===== src/rtl/rob_commit_unit_if.sv =====
// rtl/rob_commit_unit_if.sv - allocation, writeback, flush and commit signals of the reorder buffer
interface rob_commit_unit_if #(
    parameter int ROB_DEPTH_BITS = 4,
    parameter int PHY_BITS       = 6,
    parameter int LOG_BITS       = 5
);
    logic                      alloc_valid;
    logic                      alloc_uses_rw;
    logic [PHY_BITS-1:0]       alloc_rw_phy;
    logic [LOG_BITS-1:0]       alloc_rw_log;
    logic [ROB_DEPTH_BITS-1:0] alloc_tag;
    logic                      alloc_ready;
    logic                      wb_valid;
    logic [ROB_DEPTH_BITS-1:0] wb_tag;
    logic                      flush;
    logic                      commit_valid;
    logic                      reg_wr_en;
    logic [PHY_BITS-1:0]       reg_wr_addr;
    logic [LOG_BITS-1:0]       reg_wr_log;
    logic [ROB_DEPTH_BITS:0]   count;
    logic                      empty;

    modport master (
        output alloc_valid, alloc_uses_rw, alloc_rw_phy, alloc_rw_log,
        output wb_valid, wb_tag, flush,
        input  alloc_tag, alloc_ready, commit_valid, reg_wr_en,
        input  reg_wr_addr, reg_wr_log, count, empty
    );

    modport slave (
        input  alloc_valid, alloc_uses_rw, alloc_rw_phy, alloc_rw_log,
        input  wb_valid, wb_tag, flush,
        output alloc_tag, alloc_ready, commit_valid, reg_wr_en,
        output reg_wr_addr, reg_wr_log, count, empty
    );
endinterface


===== src/rtl/rob_commit_unit.sv =====
// rtl/rob_commit_unit.sv - reorder buffer issuing tags and retiring in order with physical-register commit
module rob_commit_unit #(
    parameter int ROB_DEPTH      = 16,
    parameter int ROB_DEPTH_BITS = 4,
    parameter int PHY_BITS       = 6,
    parameter int LOG_BITS       = 5
) (
    input  logic                clk,
    input  logic                rst,
    rob_commit_unit_if.slave    rob
);
    localparam int PTR_W = ROB_DEPTH_BITS + 1;
    localparam logic [PTR_W-1:0] PTR_ONE  = PTR_W'(1);
    localparam logic [PTR_W-1:0] FULL_CNT = PTR_W'(ROB_DEPTH);

    logic [PTR_W-1:0]          head_q;
    logic [PTR_W-1:0]          tail_q;
    logic [PTR_W-1:0]          count_w;
    logic [ROB_DEPTH_BITS-1:0] head_idx;
    logic [ROB_DEPTH_BITS-1:0] tail_idx;

    logic [ROB_DEPTH-1:0]      valid_q;
    logic [ROB_DEPTH-1:0]      done_q;
    logic [ROB_DEPTH-1:0]      uses_rw_q;
    logic [PHY_BITS-1:0]       phy_q [ROB_DEPTH];
    logic [LOG_BITS-1:0]       log_q [ROB_DEPTH];

    logic                      commit_valid_q;
    logic                      reg_wr_en_q;
    logic [PHY_BITS-1:0]       reg_wr_addr_q;
    logic [LOG_BITS-1:0]       reg_wr_log_q;

    logic                      full;
    logic                      do_alloc;
    logic                      do_commit;
    logic                      do_wb;

    assign head_idx  = head_q[ROB_DEPTH_BITS-1:0];
    assign tail_idx  = tail_q[ROB_DEPTH_BITS-1:0];
    assign count_w   = tail_q - head_q;
    assign full      = (count_w == FULL_CNT);

    assign do_alloc  = rob.alloc_valid && !full;
    assign do_commit = valid_q[head_idx] && done_q[head_idx];
    // An entry retiring this edge must not have its done bit re-raised after invalidation.
    assign do_wb     = rob.wb_valid && valid_q[rob.wb_tag] &&
                       !(do_commit && (rob.wb_tag == head_idx));

    always_ff @(posedge clk or posedge rst) begin
        if (rst) begin
            valid_q        <= '0;
            done_q         <= '0;
            head_q         <= '0;
            tail_q         <= '0;
            commit_valid_q <= 1'b0;
            reg_wr_en_q    <= 1'b0;
            reg_wr_addr_q  <= '0;
            reg_wr_log_q   <= '0;
        end else if (rob.flush) begin
            valid_q        <= '0;
            done_q         <= '0;
            head_q         <= '0;
            tail_q         <= '0;
            commit_valid_q <= 1'b0;
            reg_wr_en_q    <= 1'b0;
        end else begin
            if (do_commit) begin
                valid_q[head_idx] <= 1'b0;
                done_q[head_idx]  <= 1'b0;
                head_q            <= head_q + PTR_ONE;
                commit_valid_q    <= 1'b1;
                reg_wr_en_q       <= uses_rw_q[head_idx] && (log_q[head_idx] != '0);
                reg_wr_addr_q     <= phy_q[head_idx];
                reg_wr_log_q      <= log_q[head_idx];
            end else begin
                commit_valid_q    <= 1'b0;
                reg_wr_en_q       <= 1'b0;
            end
            if (do_wb) begin
                done_q[rob.wb_tag] <= 1'b1;
            end
            // Allocation is applied last so it wins over a same-entry writeback.
            if (do_alloc) begin
                valid_q[tail_idx] <= 1'b1;
                done_q[tail_idx]  <= 1'b0;
                tail_q            <= tail_q + PTR_ONE;
            end
        end
    end

    // Payload is only read while its valid bit is set, so it needs no reset.
    always_ff @(posedge clk) begin
        if (do_alloc && !rob.flush) begin
            uses_rw_q[tail_idx] <= rob.alloc_uses_rw;
            phy_q[tail_idx]     <= rob.alloc_rw_phy;
            log_q[tail_idx]     <= rob.alloc_rw_log;
        end
    end

    assign rob.alloc_tag    = tail_idx;
    assign rob.alloc_ready  = !full;
    assign rob.count        = count_w;
    assign rob.empty        = (count_w == '0);
    assign rob.commit_valid = commit_valid_q;
    assign rob.reg_wr_en    = reg_wr_en_q;
    assign rob.reg_wr_addr  = reg_wr_addr_q;
    assign rob.reg_wr_log   = reg_wr_log_q;
endmodule


===== src/flat_wrapper.sv =====
// flat-port wrapper written by rule: the top's interface ports become plain ports
module rob_commit_unit_flat 
#(
    parameter int ROB_DEPTH      = 16,
    parameter int ROB_DEPTH_BITS = 4,
    parameter int PHY_BITS       = 6,
    parameter int LOG_BITS       = 5
)
  (clk, rst, rob_alloc_valid, rob_alloc_uses_rw, rob_alloc_rw_phy, rob_alloc_rw_log, rob_wb_valid, rob_wb_tag, rob_flush, rob_alloc_tag, rob_alloc_ready, rob_commit_valid, rob_reg_wr_en, rob_reg_wr_addr, rob_reg_wr_log, rob_count, rob_empty);
  rob_commit_unit_if #(.ROB_DEPTH_BITS(ROB_DEPTH_BITS), .PHY_BITS(PHY_BITS), .LOG_BITS(LOG_BITS)) rob_i ();
  input  logic clk;
  input  logic rst;
  input wire logic [$bits(rob_i.alloc_valid)-1:0] rob_alloc_valid;
  input wire logic [$bits(rob_i.alloc_uses_rw)-1:0] rob_alloc_uses_rw;
  input wire logic [$bits(rob_i.alloc_rw_phy)-1:0] rob_alloc_rw_phy;
  input wire logic [$bits(rob_i.alloc_rw_log)-1:0] rob_alloc_rw_log;
  input wire logic [$bits(rob_i.wb_valid)-1:0] rob_wb_valid;
  input wire logic [$bits(rob_i.wb_tag)-1:0] rob_wb_tag;
  input wire logic [$bits(rob_i.flush)-1:0] rob_flush;
  output wire logic [$bits(rob_i.alloc_tag)-1:0] rob_alloc_tag;
  output wire logic [$bits(rob_i.alloc_ready)-1:0] rob_alloc_ready;
  output wire logic [$bits(rob_i.commit_valid)-1:0] rob_commit_valid;
  output wire logic [$bits(rob_i.reg_wr_en)-1:0] rob_reg_wr_en;
  output wire logic [$bits(rob_i.reg_wr_addr)-1:0] rob_reg_wr_addr;
  output wire logic [$bits(rob_i.reg_wr_log)-1:0] rob_reg_wr_log;
  output wire logic [$bits(rob_i.count)-1:0] rob_count;
  output wire logic [$bits(rob_i.empty)-1:0] rob_empty;
  assign rob_i.alloc_valid = rob_alloc_valid;
  assign rob_i.alloc_uses_rw = rob_alloc_uses_rw;
  assign rob_i.alloc_rw_phy = rob_alloc_rw_phy;
  assign rob_i.alloc_rw_log = rob_alloc_rw_log;
  assign rob_i.wb_valid = rob_wb_valid;
  assign rob_i.wb_tag = rob_wb_tag;
  assign rob_i.flush = rob_flush;
  assign rob_alloc_tag = rob_i.alloc_tag;
  assign rob_alloc_ready = rob_i.alloc_ready;
  assign rob_commit_valid = rob_i.commit_valid;
  assign rob_reg_wr_en = rob_i.reg_wr_en;
  assign rob_reg_wr_addr = rob_i.reg_wr_addr;
  assign rob_reg_wr_log = rob_i.reg_wr_log;
  assign rob_count = rob_i.count;
  assign rob_empty = rob_i.empty;
  rob_commit_unit #(.ROB_DEPTH(ROB_DEPTH), .ROB_DEPTH_BITS(ROB_DEPTH_BITS), .PHY_BITS(PHY_BITS), .LOG_BITS(LOG_BITS)) u_core (.clk(clk), .rst(rst), .rob(rob_i));
endmodule

===== config.mk =====
export PLATFORM = ihp-sg13g2
export DESIGN_NAME = rob_commit_unit_flat
export DESIGN_NICKNAME = d
export VERILOG_FILES = /design/src/rtl/rob_commit_unit_if.sv /design/src/rtl/rob_commit_unit.sv /design/src/flat_wrapper.sv
export SDC_FILE = /design/constraint.sdc
export NUM_CORES = 1
export LEC_CHECK = 0
export ABC_CLOCK_PERIOD_IN_PS = 3800
export CORE_ASPECT_RATIO = 0.5
export CORE_UTILIZATION = 25
export CTS_CLUSTER_DIAMETER = 80
export DETAILED_ROUTE_END_ITERATION = 7
export DONT_BUFFER_PORTS = 1
export PLACE_DENSITY = 0.42
export SYNTH_ARGS = -nofsm -noshare
export SYNTH_HDL_FRONTEND = slang
export SYNTH_SLANG_ARGS = --single-unit

===== constraint.sdc =====
create_clock -name clk -period 3.8 [get_ports clk]
set_input_delay 0.95 -clock clk [delete_from_list [all_inputs] [get_ports clk]]
set_output_delay 0.95 -clock clk [all_outputs]
set_load 0.02 [all_outputs]

===== ihp-sg13g2_excerpts/config.mk =====
# From ihp-sg13g2/config.mk (excerpt)
# The design's config.mk overrides what is set with ?=.
export DONT_USE_CELLS += \
sg13g2_lgcp_1 \
sg13g2_sighold \
sg13g2_slgcp_1 \
sg13g2_dfrbp_2
export CORE_MARGIN ?= 17.5
export PLACE_DENSITY ?= 0.65
export MIN_ROUTING_LAYER    ?= Metal2
export MAX_ROUTING_LAYER    ?= Metal5

===== ihp-sg13g2_excerpts/tech.lef =====
# From ihp-sg13g2/lef/sg13g2_tech.lef (excerpt)
LAYER Metal1
  TYPE ROUTING ;
  DIRECTION HORIZONTAL ;
  PITCH 0.42 ;
  WIDTH 0.16 ;
END Metal1
LAYER Metal2
  TYPE ROUTING ;
  DIRECTION VERTICAL ;
  PITCH 0.48 ;
  WIDTH 0.20 ;
END Metal2
LAYER Metal3
  TYPE ROUTING ;
  DIRECTION HORIZONTAL ;
  PITCH 0.42 ;
  WIDTH 0.20 ;
END Metal3
LAYER Metal4
  TYPE ROUTING ;
  DIRECTION VERTICAL ;
  PITCH 0.48 ;
  WIDTH 0.20 ;
END Metal4
LAYER Metal5
  TYPE ROUTING ;
  DIRECTION HORIZONTAL ;
  PITCH 0.42 ;
  WIDTH 0.20 ;
END Metal5
# From ihp-sg13g2/lef/sg13g2_stdcell.lef (excerpt)
SITE CoreSite
  CLASS CORE ;
  SIZE 0.48 BY 3.78 ;
END CoreSite

===== ihp-sg13g2_excerpts/setRC.tcl =====
# From ihp-sg13g2/setRC.tcl (excerpt)
# kohm/um and pF/um, for estimates until the routed wires are extracted.
set_layer_rc -layer Metal2 -resistance 2.53519E-03 -capacitance 1.69121E-04
set_layer_rc -layer Metal3 -resistance 1.54329E-03 -capacitance 1.82832E-04
set_layer_rc -layer Metal4 -resistance 6.31424E-04 -capacitance 1.66454E-04
set_layer_rc -layer Metal5 -resistance 6.84051E-04 -capacitance 8.57431E-05
set_wire_rc -signal -resistance 2.07259E-03 -capacitance 1.73072E-04
set_wire_rc -clock -resistance 2.48603E-03 -capacitance 1.44812E-04

===== ihp-sg13g2_excerpts/cells.lib =====
/* Parts of the Liberty data used for synthesis and timing (excerpt, values as in the source).
   Cells: for some kinds of gate, the type with the most instances after synthesis of the first run.
   It also covers part of the worst setup path after layout of the first run. Some of that path's
   arcs have their delay table, in full. Other cells, attributes and tables are omitted. */
/* ihp-sg13g2/lib/sg13g2_stdcell_typ_1p20V_25C.lib */
library (sg13g2_stdcell_typ_1p20V_25C) {
  delay_model : table_lookup;
  capacitive_load_unit (1,pf);
  leakage_power_unit : "1pW";
  time_unit : "1ns";
  voltage_unit : "1V";
  nom_temperature : 25;
  nom_voltage : 1.2;
  operating_conditions (sg13g2_stdcell_typ_1p20V_25C) {
    process : 1;
    temperature : 25;
    voltage : 1.2;
  }
  lu_table_template (TIMING_DELAY_7x7ds1) {
    variable_1 : input_net_transition;
    variable_2 : total_output_net_capacitance;
  }
  cell (sg13g2_and2_1) {
    area : 9.072;
    cell_leakage_power : 137.61;
    pin (X) {
      direction : "output";
      function : "(A*B)";
      max_capacitance : 0.3;
    }
    pin (A) {
      direction : "input";
      capacitance : 0.00254256;
    }
    pin (B) {
      direction : "input";
      capacitance : 0.00253612;
    }
  }
  cell (sg13g2_buf_1) {
    area : 7.2576;
    cell_leakage_power : 110.317;
    pin (X) {
      direction : "output";
      function : "A";
      max_capacitance : 0.3;
      timing () {
        related_pin : "A";
        timing_sense : positive_unate;
        timing_type : combinational;
        cell_fall (TIMING_DELAY_7x7ds1) {
          index_1 ("0.0186, 0.0966, 0.174, 0.3294, 0.6408, 1.263, 2.5074");
          index_2 ("0.001, 0.0234, 0.039, 0.0648, 0.108, 0.18, 0.3");
          values ( \
            "0.0526983, 0.107891, 0.142774, 0.200168, 0.296146, 0.455843, 0.722237", \
            "0.0854813, 0.142136, 0.177085, 0.234525, 0.330515, 0.491617, 0.756459", \
            "0.105421, 0.163464, 0.198522, 0.256115, 0.352066, 0.511884, 0.778005", \
            "0.132725, 0.194589, 0.229552, 0.287209, 0.383192, 0.54323, 0.809102", \
            "0.16867, 0.237272, 0.27227, 0.32979, 0.425438, 0.585066, 0.851331", \
            "0.212305, 0.292907, 0.329177, 0.387075, 0.482603, 0.641712, 0.908017", \
            "0.262584, 0.362418, 0.402889, 0.463657, 0.559591, 0.719389, 0.985341" \
          );
        }
      }
    }
    pin (A) {
      direction : "input";
      capacitance : 0.00226339;
    }
  }
  cell (sg13g2_dfrbpq_1) {
    area : 48.9888;
    cell_leakage_power : 510.516;
    pin (Q) {
      direction : "output";
      function : "IQ";
      max_capacitance : 0.3;
    }
    pin (CLK) {
      direction : "input";
      capacitance : 0.00276968;
    }
    pin (D) {
      direction : "input";
      capacitance : 0.00141962;
    }
    pin (RESET_B) {
      direction : "input";
      capacitance : 0.00508666;
    }
    ff (IQ,IQN) {
      clear : "RESET_B'";
      clocked_on : "CLK";
      next_state : "D";
    }
  }
  cell (sg13g2_mux2_1) {
    area : 18.144;
    cell_leakage_power : 246.339;
    pin (X) {
      direction : "output";
      function : "(!S*A0)+(S*A1)";
      max_capacitance : 0.3;
    }
    pin (A0) {
      direction : "input";
      capacitance : 0.00278055;
    }
    pin (A1) {
      direction : "input";
      capacitance : 0.00288461;
    }
    pin (S) {
      direction : "input";
      capacitance : 0.00505031;
    }
  }
  cell (sg13g2_nand2_1) {
    area : 7.2576;
    cell_leakage_power : 81.2456;
    pin (Y) {
      direction : "output";
      function : "!(A*B)";
      max_capacitance : 0.3;
    }
    pin (A) {
      direction : "input";
      capacitance : 0.00288593;
    }
    pin (B) {
      direction : "input";
      capacitance : 0.00297812;
    }
  }
  cell (sg13g2_nand4_1) {
    area : 10.8864;
    pin (Y) {
      direction : "output";
      function : "!(A*B*C*D)";
      max_capacitance : 0.3;
      timing () {
        related_pin : "C";
        timing_sense : negative_unate;
        timing_type : combinational;
        cell_fall (TIMING_DELAY_7x7ds1) {
          index_1 ("0.0186, 0.0966, 0.174, 0.3294, 0.6408, 1.263, 2.5074");
          index_2 ("0.001, 0.0234, 0.039, 0.0648, 0.108, 0.18, 0.3");
          values ( \
            "0.0791897, 0.257114, 0.379621, 0.581898, 0.920276, 1.48483, 2.42468", \
            "0.10484, 0.287102, 0.410026, 0.612881, 0.951772, 1.51633, 2.45636", \
            "0.122763, 0.31317, 0.436788, 0.639716, 0.978718, 1.5433, 2.48382", \
            "0.149237, 0.359991, 0.487556, 0.692292, 1.03187, 1.59691, 2.53813", \
            "0.184844, 0.43981, 0.57861, 0.793643, 1.13878, 1.70466, 2.64554", \
            "0.231357, 0.56474, 0.728882, 0.968928, 1.3381, 1.91894, 2.86522", \
            "0.305536, 0.750595, 0.96008, 1.24848, 1.67121, 2.30329, 3.28792" \
          );
        }
      }
    }
    pin (A) {
      direction : "input";
      capacitance : 0.00287103;
    }
    pin (B) {
      direction : "input";
      capacitance : 0.00301034;
    }
    pin (C) {
      direction : "input";
      capacitance : 0.00302907;
    }
    pin (D) {
      direction : "input";
      capacitance : 0.00299934;
    }
  }
  cell (sg13g2_xnor2_1) {
    area : 14.5152;
    pin (Y) {
      direction : "output";
      function : "!(A^B)";
      max_capacitance : 0.3;
      timing () {
        related_pin : "B";
        timing_sense : non_unate;
        timing_type : combinational;
        cell_rise (TIMING_DELAY_7x7ds1) {
          index_1 ("0.0186, 0.0966, 0.174, 0.3294, 0.6408, 1.263, 2.5074");
          index_2 ("0.001, 0.0234, 0.039, 0.0648, 0.108, 0.18, 0.3");
          values ( \
            "0.04714, 0.18021, 0.270233, 0.418857, 0.667403, 1.08137, 1.77114", \
            "0.0754391, 0.216223, 0.306536, 0.455278, 0.70431, 1.11826, 1.80917", \
            "0.0931871, 0.250497, 0.341779, 0.490536, 0.739384, 1.15429, 1.84316", \
            "0.117208, 0.310498, 0.410206, 0.56315, 0.812356, 1.22616, 1.91621", \
            "0.149833, 0.402467, 0.524303, 0.697577, 0.959387, 1.37655, 2.06584", \
            "0.191337, 0.52849, 0.685582, 0.903255, 1.20989, 1.66133, 2.36013", \
            "0.243792, 0.692733, 0.905899, 1.19166, 1.58563, 2.13011, 2.91259" \
          );
        }
      }
    }
    pin (A) {
      direction : "input";
      capacitance : 0.00562179;
    }
    pin (B) {
      direction : "input";
      capacitance : 0.00508831;
    }
  }
}

== Word-level counts from Yosys, hierarchy flattened ==
Memories as Yosys holds them, arrays and structs flattened. A register that Yosys moved wholly into a read port is not among the register bits.
Cells that the tools add are included.
Storage, ports and cells
  register bits after elaboration: 65
  bits in latches: 0
  RAM bits: 176
  bits in read-only memories: 0
  input port bits: 21
  output and inout port bits: 24
  word-level logic and storage cells: 82
  memories kept: 2
Memory list
  u_core.phy_q: words 16, bits a word 6, rd ports 1, clocked after Yosys merged registers in 1, wr ports 1, line rob_commit_unit.sv:25  | logic [PHY_BITS-1:0] phy_q [ROB_DEPTH];
  u_core.log_q: words 16, bits a word 5, rd ports 1, clocked after Yosys merged registers in 0, wr ports 1, line rob_commit_unit.sv:26  | logic [LOG_BITS-1:0] log_q [ROB_DEPTH];
Operators by class
  add/subtract/negate cells: 3
  multiply operators: 0
  divide/modulo/power cells: 0
  magnitude comparators: 6
  equal/unequal tests: 2
  shifts and indexed selects: 0
  muxes and demuxes: 35
  bitwise logic cells: 8
  reductions and logical operators: 18
Operator list (number)
  16-bit two-way mux: 10
  16-bit bitwise AND: 3
  16-bit inverter: 2
  16-bit OR: 2
  5-bit two-way mux: 4
  1-bit binary-select mux with 4-bit select: 4
  16-bit bitwise mux: 1
  4-bit by 5-bit < comparator with 1-bit output, second input constant: 3
  1-bit two-way mux: 13
  1-bit demux with 4-bit select: 3
  4-bit by 1-bit greater-or-equal comparator with 1-bit output, second input constant: 3
  5-bit by 1-bit adder with 5-bit output, second input constant: 2
  1-bit logical AND: 10
  5-bit equality test, second input constant: 1
  5-bit zero test: 1
  5-bit nonzero test: 1
  5-bit subtractor: 1
  4-bit equality test: 1
  2-bit nonzero test: 2
  1-bit zero test: 3
  2-bit AND reduction: 1
  1-bit inverter: 1

== Depth between registers and ports, before layout ==
Gate-level depths: netlist of the first run.
  depth in word-level cells: 14
  depth in mapped cells: 11
  depth with buffers taken out: 7

== Least setup slack after synthesis of the first run ==
Ideal clock, no wire load.
  path type: register -> output
  start point: register u_core.tail_q[1]
  end point: output port rob_empty
  arrival: 1.298 ns
  data required time: 2.850 ns
  path slack: 1.552 ns
  cell stages (with the launch flop): 8
  buffers on the path: 1
  path through: dfrbpq_1 buf_16 nand2b_1 a21o_2 a21oi_2 xnor2_1 xnor2_1 nor3_1
Between the ends
  word-level cells in the longest chain between the ends: 2
Ends and longest elaborated chain
  start: declaration: line rob_commit_unit.sv:17  | logic [PTR_W-1:0] tail_q;
  start signal: assignment: line rob_commit_unit.sv:86  | tail_q <= tail_q + PTR_ONE;
  5-bit subtractor: line rob_commit_unit.sv:40  | assign count_w = tail_q - head_q;
  named net rob_count[3]: line flat_wrapper.sv:26  | output wire logic [$bits(rob_i.count)-1:0] rob_count;
  5-bit zero test: line rob_commit_unit.sv:103  | assign rob.empty = (count_w == '0);
  end: declaration: line flat_wrapper.sv:27  | output wire logic [$bits(rob_i.empty)-1:0] rob_empty;
The timed path passes the listed nets, and every way through them passes these cells.

== Worst setup path after layout of the first run ==
  start point: register u_core.tail_q[1]
  end point: output port rob_alloc_ready
Between the ends
  word-level cells in the longest chain between the ends: 3
Ends and longest elaborated chain
  5-bit subtractor: line rob_commit_unit.sv:40
  5-bit equality test: line rob_commit_unit.sv:41  | assign full = (count_w == FULL_CNT);
  1-bit zero test: line rob_commit_unit.sv:101  | assign rob.alloc_ready = !full;
  end: declaration: line flat_wrapper.sv:21  | output wire logic [$bits(rob_i.alloc_ready)-1:0] rob_alloc_ready;
Every way passes these cells.

== Cells and area after synthesis of the first run, for the excerpt's cell types ==
Cells by type
  dfrbpq_1: number 247, area of all instances 12100.2 µm²
  mux2_1: number 206, area of all instances 3737.7 µm²
  nand2_1: number 45, area of all instances 326.6 µm²
  buf_1: number 43, area of all instances 312.1 µm²
  and2_1: number 24, area of all instances 217.7 µm²
  xnor2_1: number 15, area of all instances 217.7 µm²
  nand4_1: number 10, area of all instances 108.9 µm²
  types not in the excerpt (32): number 292, area of all instances 5030.5 µm²
  all cells: number 882, area of all instances 22051.4 µm²

== Cell delays on the worst setup path of the routed design of the first run ==
With extracted wires. A load is pins plus wire; the timer also models wire resistance, so a delay can differ from the table's value at that load.
Launch
  path type: register -> output
  clock arrival at the launching flip-flop: 0.2638 ns
Arcs
  dfrbpq_1: arc CLK -> Q, edge in and out rise -> rise, wire delay to the input 0.0000 ns, input slew 0.0253 ns, load capacitance 0.0326 pF, arc delay 0.2501 ns
  buf_1: arc A -> X, edge in and out rise -> rise, wire delay to the input 0.0002 ns, input slew 0.1377 ns, load capacitance 0.0569 pF, arc delay 0.2530 ns
  xnor2_1: arc B -> Y, edge in and out rise -> rise, wire delay to the input 0.0003 ns, input slew 0.2362 ns, load capacitance 0.0143 pF, arc delay 0.2044 ns
  nand4_1: arc C -> Y, edge in and out rise -> fall, wire delay to the input 0.0001 ns, input slew 0.1717 ns, load capacitance 0.0177 pF, arc delay 0.2638 ns
  nor2_2: arc B -> Y, edge in and out fall -> rise, wire delay to the input 0.0003 ns, input slew 0.2419 ns, load capacitance 0.0304 pF, arc delay 0.2052 ns
  a22oi_1: arc A2 -> Y, edge in and out rise -> fall, wire delay to the input 0.0003 ns, input slew 0.1727 ns, load capacitance 0.0327 pF, arc delay 0.2523 ns
  buf_1: arc A -> X, edge in and out fall -> fall, wire delay to the input 0.0008 ns, input slew 0.2131 ns, load capacitance 0.0492 pF, arc delay 0.2282 ns
At the end point
  arrival: 1.9245 ns
  data required time: 2.8500 ns
  path slack: 0.9255 ns

==> results of run 1 <==
[state kept, by name, indices dropped and copies added, names as in the netlist, 5 cells and up]
signal and cells:
u_core.rob.reg_wr_addr 6, u_core.head_q 5, u_core.log_q 80, u_core.uses_rw_q 16, u_core.valid_q 16, u_core.tail_q 5
u_core.rob.reg_wr_log 5, u_core.phy_q 96, u_core.done_q 16
[critical path: stages (launching register included)]
cell and delay [ns]:
dfrbpq_1 0.25, buf_1 0.25, xnor2_1 0.20, nand4_1 0.26, nor2_2 0.21, a22oi_1 0.25, buf_1 0.23
[final timing paths]
check,end,cells after the start,slack (ns),startpoint
max,rob_alloc_ready,6,0.93,u_core.tail_q[1]
min,u_core.done_q[0],2,0.29,u_core.done_q[0]
max reg2reg,u_core.rob.reg_wr_en,9,1.18,u_core.head_q[0]
min reg2reg,u_core.done_q[0],2,0.29,u_core.done_q[0]
max in group asynchronous,u_core.valid_q[11],3,2.06,rst
min in group asynchronous,u_core.rob.reg_wr_addr[5],1,1.18,rst
[cells in the mapped netlist (15+ instances only)]
cell type and n:
xnor2_1 15, nand2_1 45, a22oi_1 22, buf_2 24, buf_1 43, mux2_1 206, dfrbpq_1 247, a21oi_1 19
and2_1 24, mux4_1 63, nor2b_1 17, nor2_1 22
[logic make-up after synthesis]
family / after synthesis / share of synthesized area, %
AOI/OAI and AO/OA: 70 / 3.493
other: 1 / 0.03291
buffers and inverters: 100 / 5.225
xor gates and xnor gates: 20 / 1.316
muxes: 269 / 27.84
and+or+nand+nor: 175 / 7.224
DFF: 247 / 54.87
[per-stage QoR]
| step | hold slack (ns) | instances | setup WS (ns) | util [%] |
|---|---|---|---|---|
| 2_1_floorplan | 0.2651 | 1073 | 1.552 | - |
| 3_3_place_gp | 0.2844 | 1039 | 1.109 | 26.09 |
| 3_5_place_dp | 0.2785 | 1039 | 1.074 | 26.09 |
| 4_1_cts | 0.2853 | 1081 | 0.9001 | 28.23 |
| 5_1_grt | 0.3051 | 1081 | 0.7609 | 28.23 |
| 6_report | 0.2859 | 1081 | 0.9255 | 28.23 |
[power by group]
group	switching, mW	internal (mW)
combinational	0.115	0.163
clock	0.810	1.57
sequential	0.0623	3.76
[final cells by class]
class	count	area [um2]	share of cell area [%]
Sequential cell	247	12100	49.15
Multi-Input combinational cell	534	8793	35.71
Clock buffer	41	1860	7.553
Tie cell	192	1393	5.660
Timing Repair Buffer	57	419.1	1.702
Inverter	9	50.80	0.2063
Clock inverter	1	5.443	0.02211
[layer usage]
layer | global-route usage, % | share of wire [%] | up-vias
Metal1 | - | - | 3664
Metal2 | 11.62 | 50 | 3320
Metal3 | 9.655 | 50 | 54
Metal4 | 0 | 0.55 | 0
Metal5 | 0 | 0 | -
==> impl_metrics.tcl, run 1 <==
set metrics [dict create \
    most-common-layout-cells "dfrbpq_1, mux2_1, tiehi, mux4_1, buf_1" \
    fillers 5641 \
    hp-class "flop to flop" \
    fin_skew_ns 0.008314 \
    arrival_ns 1.92 \
    clkSinkCount 247 \
    htreeDepth 3 \
    outcome "finished, final reports clean" \
    wire_per_inst_um 41.93 \
    cts_buffers 40 \
    crit_fanout 8 \
    ant_nets 0 \
    power_density_nw_per_um2 263.4 \
    p_total_mw 6.485 \
    worst_slew_pin_slew_ns 0.6073 \
    num_antenna_cells 0 \
    yosysTopAreaCell "dfrbpq_1" \
    rsz0062_at_grt "false" \
    die_area_um2 111500 \
    synth-seq-area-share_pct 54.87 \
    slew-limit-headroom_pct 75.78 \
    ctsResizeCount 0 \
    layout-drive-gt1-share_pct 6.568 \
    cts_hold_buf 0 \
    crit_type "flop to primary output" \
    dr.first_iter.drc_count 289 \
    final_common_cell "dfrbpq_1" \
    ys_ff_latch 247 \
    taps 0 \
    maxCapViolations 0 \
    clk_path_buf_depth 3 \
    clk_root_buffer_cell "buf_16" \
    yosysUniqueCellTypes 39 \
    antenna_found_initial 0 \
    cp-start-kind "flop" \
    cts_tree "built" \
    core_um2 87220 \
    grt.total_usage_pct 5.285 \
    syn2layout_area_growth_pct 11.65 \
    wl_metal4_um 249 \
    io-pin-count 45 \
    grt-ovfl-total 0 \
    final_cell_area_um2 24620 \
    clk_pin_slew_worst_paths_ns 0.03 \
    wl_metal2_mm 22.59 \
    die_y_um 245.0 \
    final_hold_viol_count 0 \
    via_per_inst 6.511 \
    syn_area_per_cell_um2 25.00 \
    finalCritPeriodShare_pct 75.64 \
    cp.required_ns 2.85 \
    ys_warn_count 1 \
    worst_setup_path_end_kind "primary output" \
    grt_pass1_wl_mm 66.03 \
    drc 0 \
    synth_area_leaders "dfrbpq_1, mux2_1, mux4_1, nand2_1, buf_1" \
    vias 7038 \
    post-dp-hpwl_mm 32.80 \
    first_pass_iters 4 \
    total_leakage_power_nw 4058 \
    syn_inst 882 \
    report.final.slew_viol_count 0 \
    cts_setup_buffers 0 \
    routed_wl_mm 45.33 \
    die_x_um 455.0 \
    peakVddDrop_v 0.002194 \
    grt_pass1_vias 7882 \
    start_util_pct 25.28 \
    timing.setup.tns_ns 0 \
    post_dp_cell_area_um2 22760 \
    clock_latency_ns 0.26 \
    rows 55 \
    fin_nets 1102 \
    synthFlopType "dfrbpq_1" \
    routabilityCongestion 0.4431 \
    finalSetupViolations 0 \
    route.metal3.wl_mm 22.49 \
    syn-cell-area_um2 22050 \
    io_buffers 0 \
    drv_fanout 0 \
    max_freq_mhz 347.9 \
    yosysTopAreaCellShare_pct 54.87 \
    grt_max_degree 44 \
    period_minus_slack_ns 2.874 \
]
(Power assumes the default switching activity.)
==> inputs of run 2 (changes only) <==
--- a/config.mk
+++ b/config.mk
@@ -5,7 +5,7 @@
 export SDC_FILE = /design/constraint.sdc
 export NUM_CORES = 1
 export LEC_CHECK = 0
-export ABC_CLOCK_PERIOD_IN_PS = 3800
+export ABC_CLOCK_PERIOD_IN_PS = 3000
 export CORE_ASPECT_RATIO = 0.5
 export CORE_UTILIZATION = 25
 export CTS_CLUSTER_DIAMETER = 80
==> constraint.sdc (replaced) <==
create_clock -name clk -period 3 [get_ports clk]
set_input_delay 0.75 -clock clk [delete_from_list [all_inputs] [get_ports clk]]
set_output_delay 0.75 -clock clk [all_outputs]
set_load 0.02 [all_outputs]
==> run 2 against run 1 <==
  * Clock-buffer cell count rose by 10
  * Critical path type unchanged
  * Critical endpoint unchanged
  * Largest cell class unchanged
  * Non-clock buffer count is 13 higher
  * Sequential share of layout area fell by 1.2 points
==> impl_metrics.tcl, run 2 (synthesis gave the netlist of run 1 again) <==
set metrics [dict create \
    routabilityCongestion 0.4478 \
    cts_setup_buffers 0 \
    grt_pass1_vias 8136 \
    drc 0 \
    final_hold_viol_count 0 \
    via_per_inst 6.506 \
    intPower_mw 7.445 \
    post-dp-hpwl_mm 33.72 \
    arrival_ns 1.75 \
    die_x_um 455.0 \
    start_util_pct 25.28 \
    worst_slew_pin_slew_ns 0.5552 \
    clk_pin_slew_worst_paths_ns 0.02 \
    clock_latency_ns 0.27 \
    first_pass_iters 4 \
    final_common_cell "dfrbpq_1" \
    wire_per_inst_um 42.49 \
    timing.setup.tns_ns 0 \
    rsz0062_at_grt "false" \
    io_buffers 0 \
    total_leakage_power_nw 4033 \
    holdWs_ns 0.2936 \
    finalSetupViolations 0 \
    crit_family "buffers and inverters" \
    layout-drive-gt1-share_pct 8.853 \
    report.final.slew_viol_count 0 \
    ctsResizeCount 0 \
    max_freq_mhz 400.7 \
    reg_top3 "u_core.phy_q (96), u_core.log_q (80)" \
    worst_setup_path_end_kind "primary output" \
    period_minus_slack_ns 2.495 \
    crit_fanout 8 \
    ant_nets 0 \
    cts_buffers 42 \
    p_switching_mw 1.368 \
    drv_fanout 0 \
    critPathBufInv 2 \
    slew-limit-headroom_pct 77.86 \
    r2r_slack_ns 0.63 \
    rows 55 \
    io-pin-count 45 \
    cts_tree "built" \
    peakVddDrop_v 0.002823 \
    seqPwrFrac_pct 54.9 \
    cp_cell_sequence "buf_1 -> xnor2_1 -> nand4_1 -> nor2_2 -> a22oi_1 -> buf_2" \
    vias 7202 \
    switching_share_pct 15.52 \
    clk_path_buf_depth 3 \
    place_inst 1052 \
    num_antenna_cells 0 \
    finalCritPeriodShare_pct 83.18 \
    cp-start-kind "flop" \
    htreeDepth 3 \
    fillers 5611 \
    power_density_nw_per_um2 349.5 \
    clk_root_buffer_cell "buf_16" \
    die_area_um2 111500 \
    grt-ovfl-total 0 \
    clkSinkCount 247 \
    regMostFlops "u_core.phy_q" \
    crit_type "flop to primary output" \
    fin_skew_ns 0.007308 \
    p_total_mw 8.817 \
    hp-class "flop to flop" \
    cp.required_ns 2.25 \
    routed_wl_mm 47.03 \
    die_y_um 245.0 \
    antenna_found_initial 0 \
    most-common-layout-cells "dfrbpq_1, mux2_1, tiehi, mux4_1" \
    critPathMaxStageDelay_ns 0.29 \
    grt_pass1_wl_mm 68.68 \
    final_cell_count_no_fill 1107 \
    syn2layout_area_growth_pct 14.41 \
    core_um2 87220 \
    cts_hold_buf 0 \
    outcome "finished, final reports clean" \
    grt_max_degree 44 \
    taps 0 \
    maxCapViolations 0 \
    largest_reg_flops 96 \
    fin_nets 1117 \
    grt.total_usage_pct 5.456 \
    combPwrFrac_pct 4.0 \
    dr.first_iter.drc_count 277 \
    crit_slowest_cell "dfrbpq_1" \
    power_frac_clock_pct 41.0 \
]
## run 2: cell count changes in the layout (fill, tap and decap cells not counted), sizes merged
cell  before  now
buf       98  121
inv       10   13
## run 2: power by group through the flow
| stage | clock [mW] | sequential [mW] | combinational [mW] |
|---|---|---|---|
| 6_report | 3.62 | 4.84 | 0.355 |
| 5_1_grt | 3.78 | 4.86 | 0.394 |
| 4_1_cts | 3.66 | 4.85 | 0.359 |
| 3_5_place_dp | 0 | 4.88 | 0.355 |
| 3_3_place_gp | 0 | 4.88 | 0.357 |
| 2_1_floorplan | 0 | 4.85 | 0.326 |
## run 2: layout make-up
class	count	area [um2]	area share, %
repair buffers	70	553.4	2.193
inverters	9	50.80	0.2014
multi-input cells	534	8793	34.85
flip-flops and latches	247	12100	47.96
clock inverters	4	27.22	0.1079
clock buffers	51	2313	9.169
tie cells	192	1393	5.523
## run 2: final timing paths
check / start / to / depth (start not counted)
setup reg to reg: u_core.head_q[0] / u_core.rob.reg_wr_addr[0] / 7
hold reg to reg: u_core.done_q[5] / u_core.done_q[5] / 2
setup / recovery: u_core.tail_q[2] / rob_alloc_ready / 6
hold / removal: u_core.done_q[5] / u_core.done_q[5] / 2
min in group asynchronous: rst / u_core.rob.reg_wr_addr[2] / 1
max in group asynchronous: rst / u_core.valid_q[15] / 3
## run 2: worst min-delay path: cells and delay by family (launching register included)
family	cells	cell delay (ns)
AO/OA/AOI/OAI	1	0.05
AND/OR/NAND/NOR	1	0.03
flip-flops	1	0.17
## run 2: through the flow
step	setup WS (ns)	instance area [um2]	utilization [%]
after floorplan	0.9522	23440	-
after global placement	0.6063	22890	26.25
after detailed placement	0.6009	22890	26.25
after CTS	0.4596	25230	28.93
after global routing	0.3089	25230	28.93
final	0.5047	25230	28.93
## run 2: layer usage
layer,track usage [%],routed length [um]
Metal5,0,3
Metal4,0.02992,394
Metal3,9.899,23350
Metal2,12.05,23290
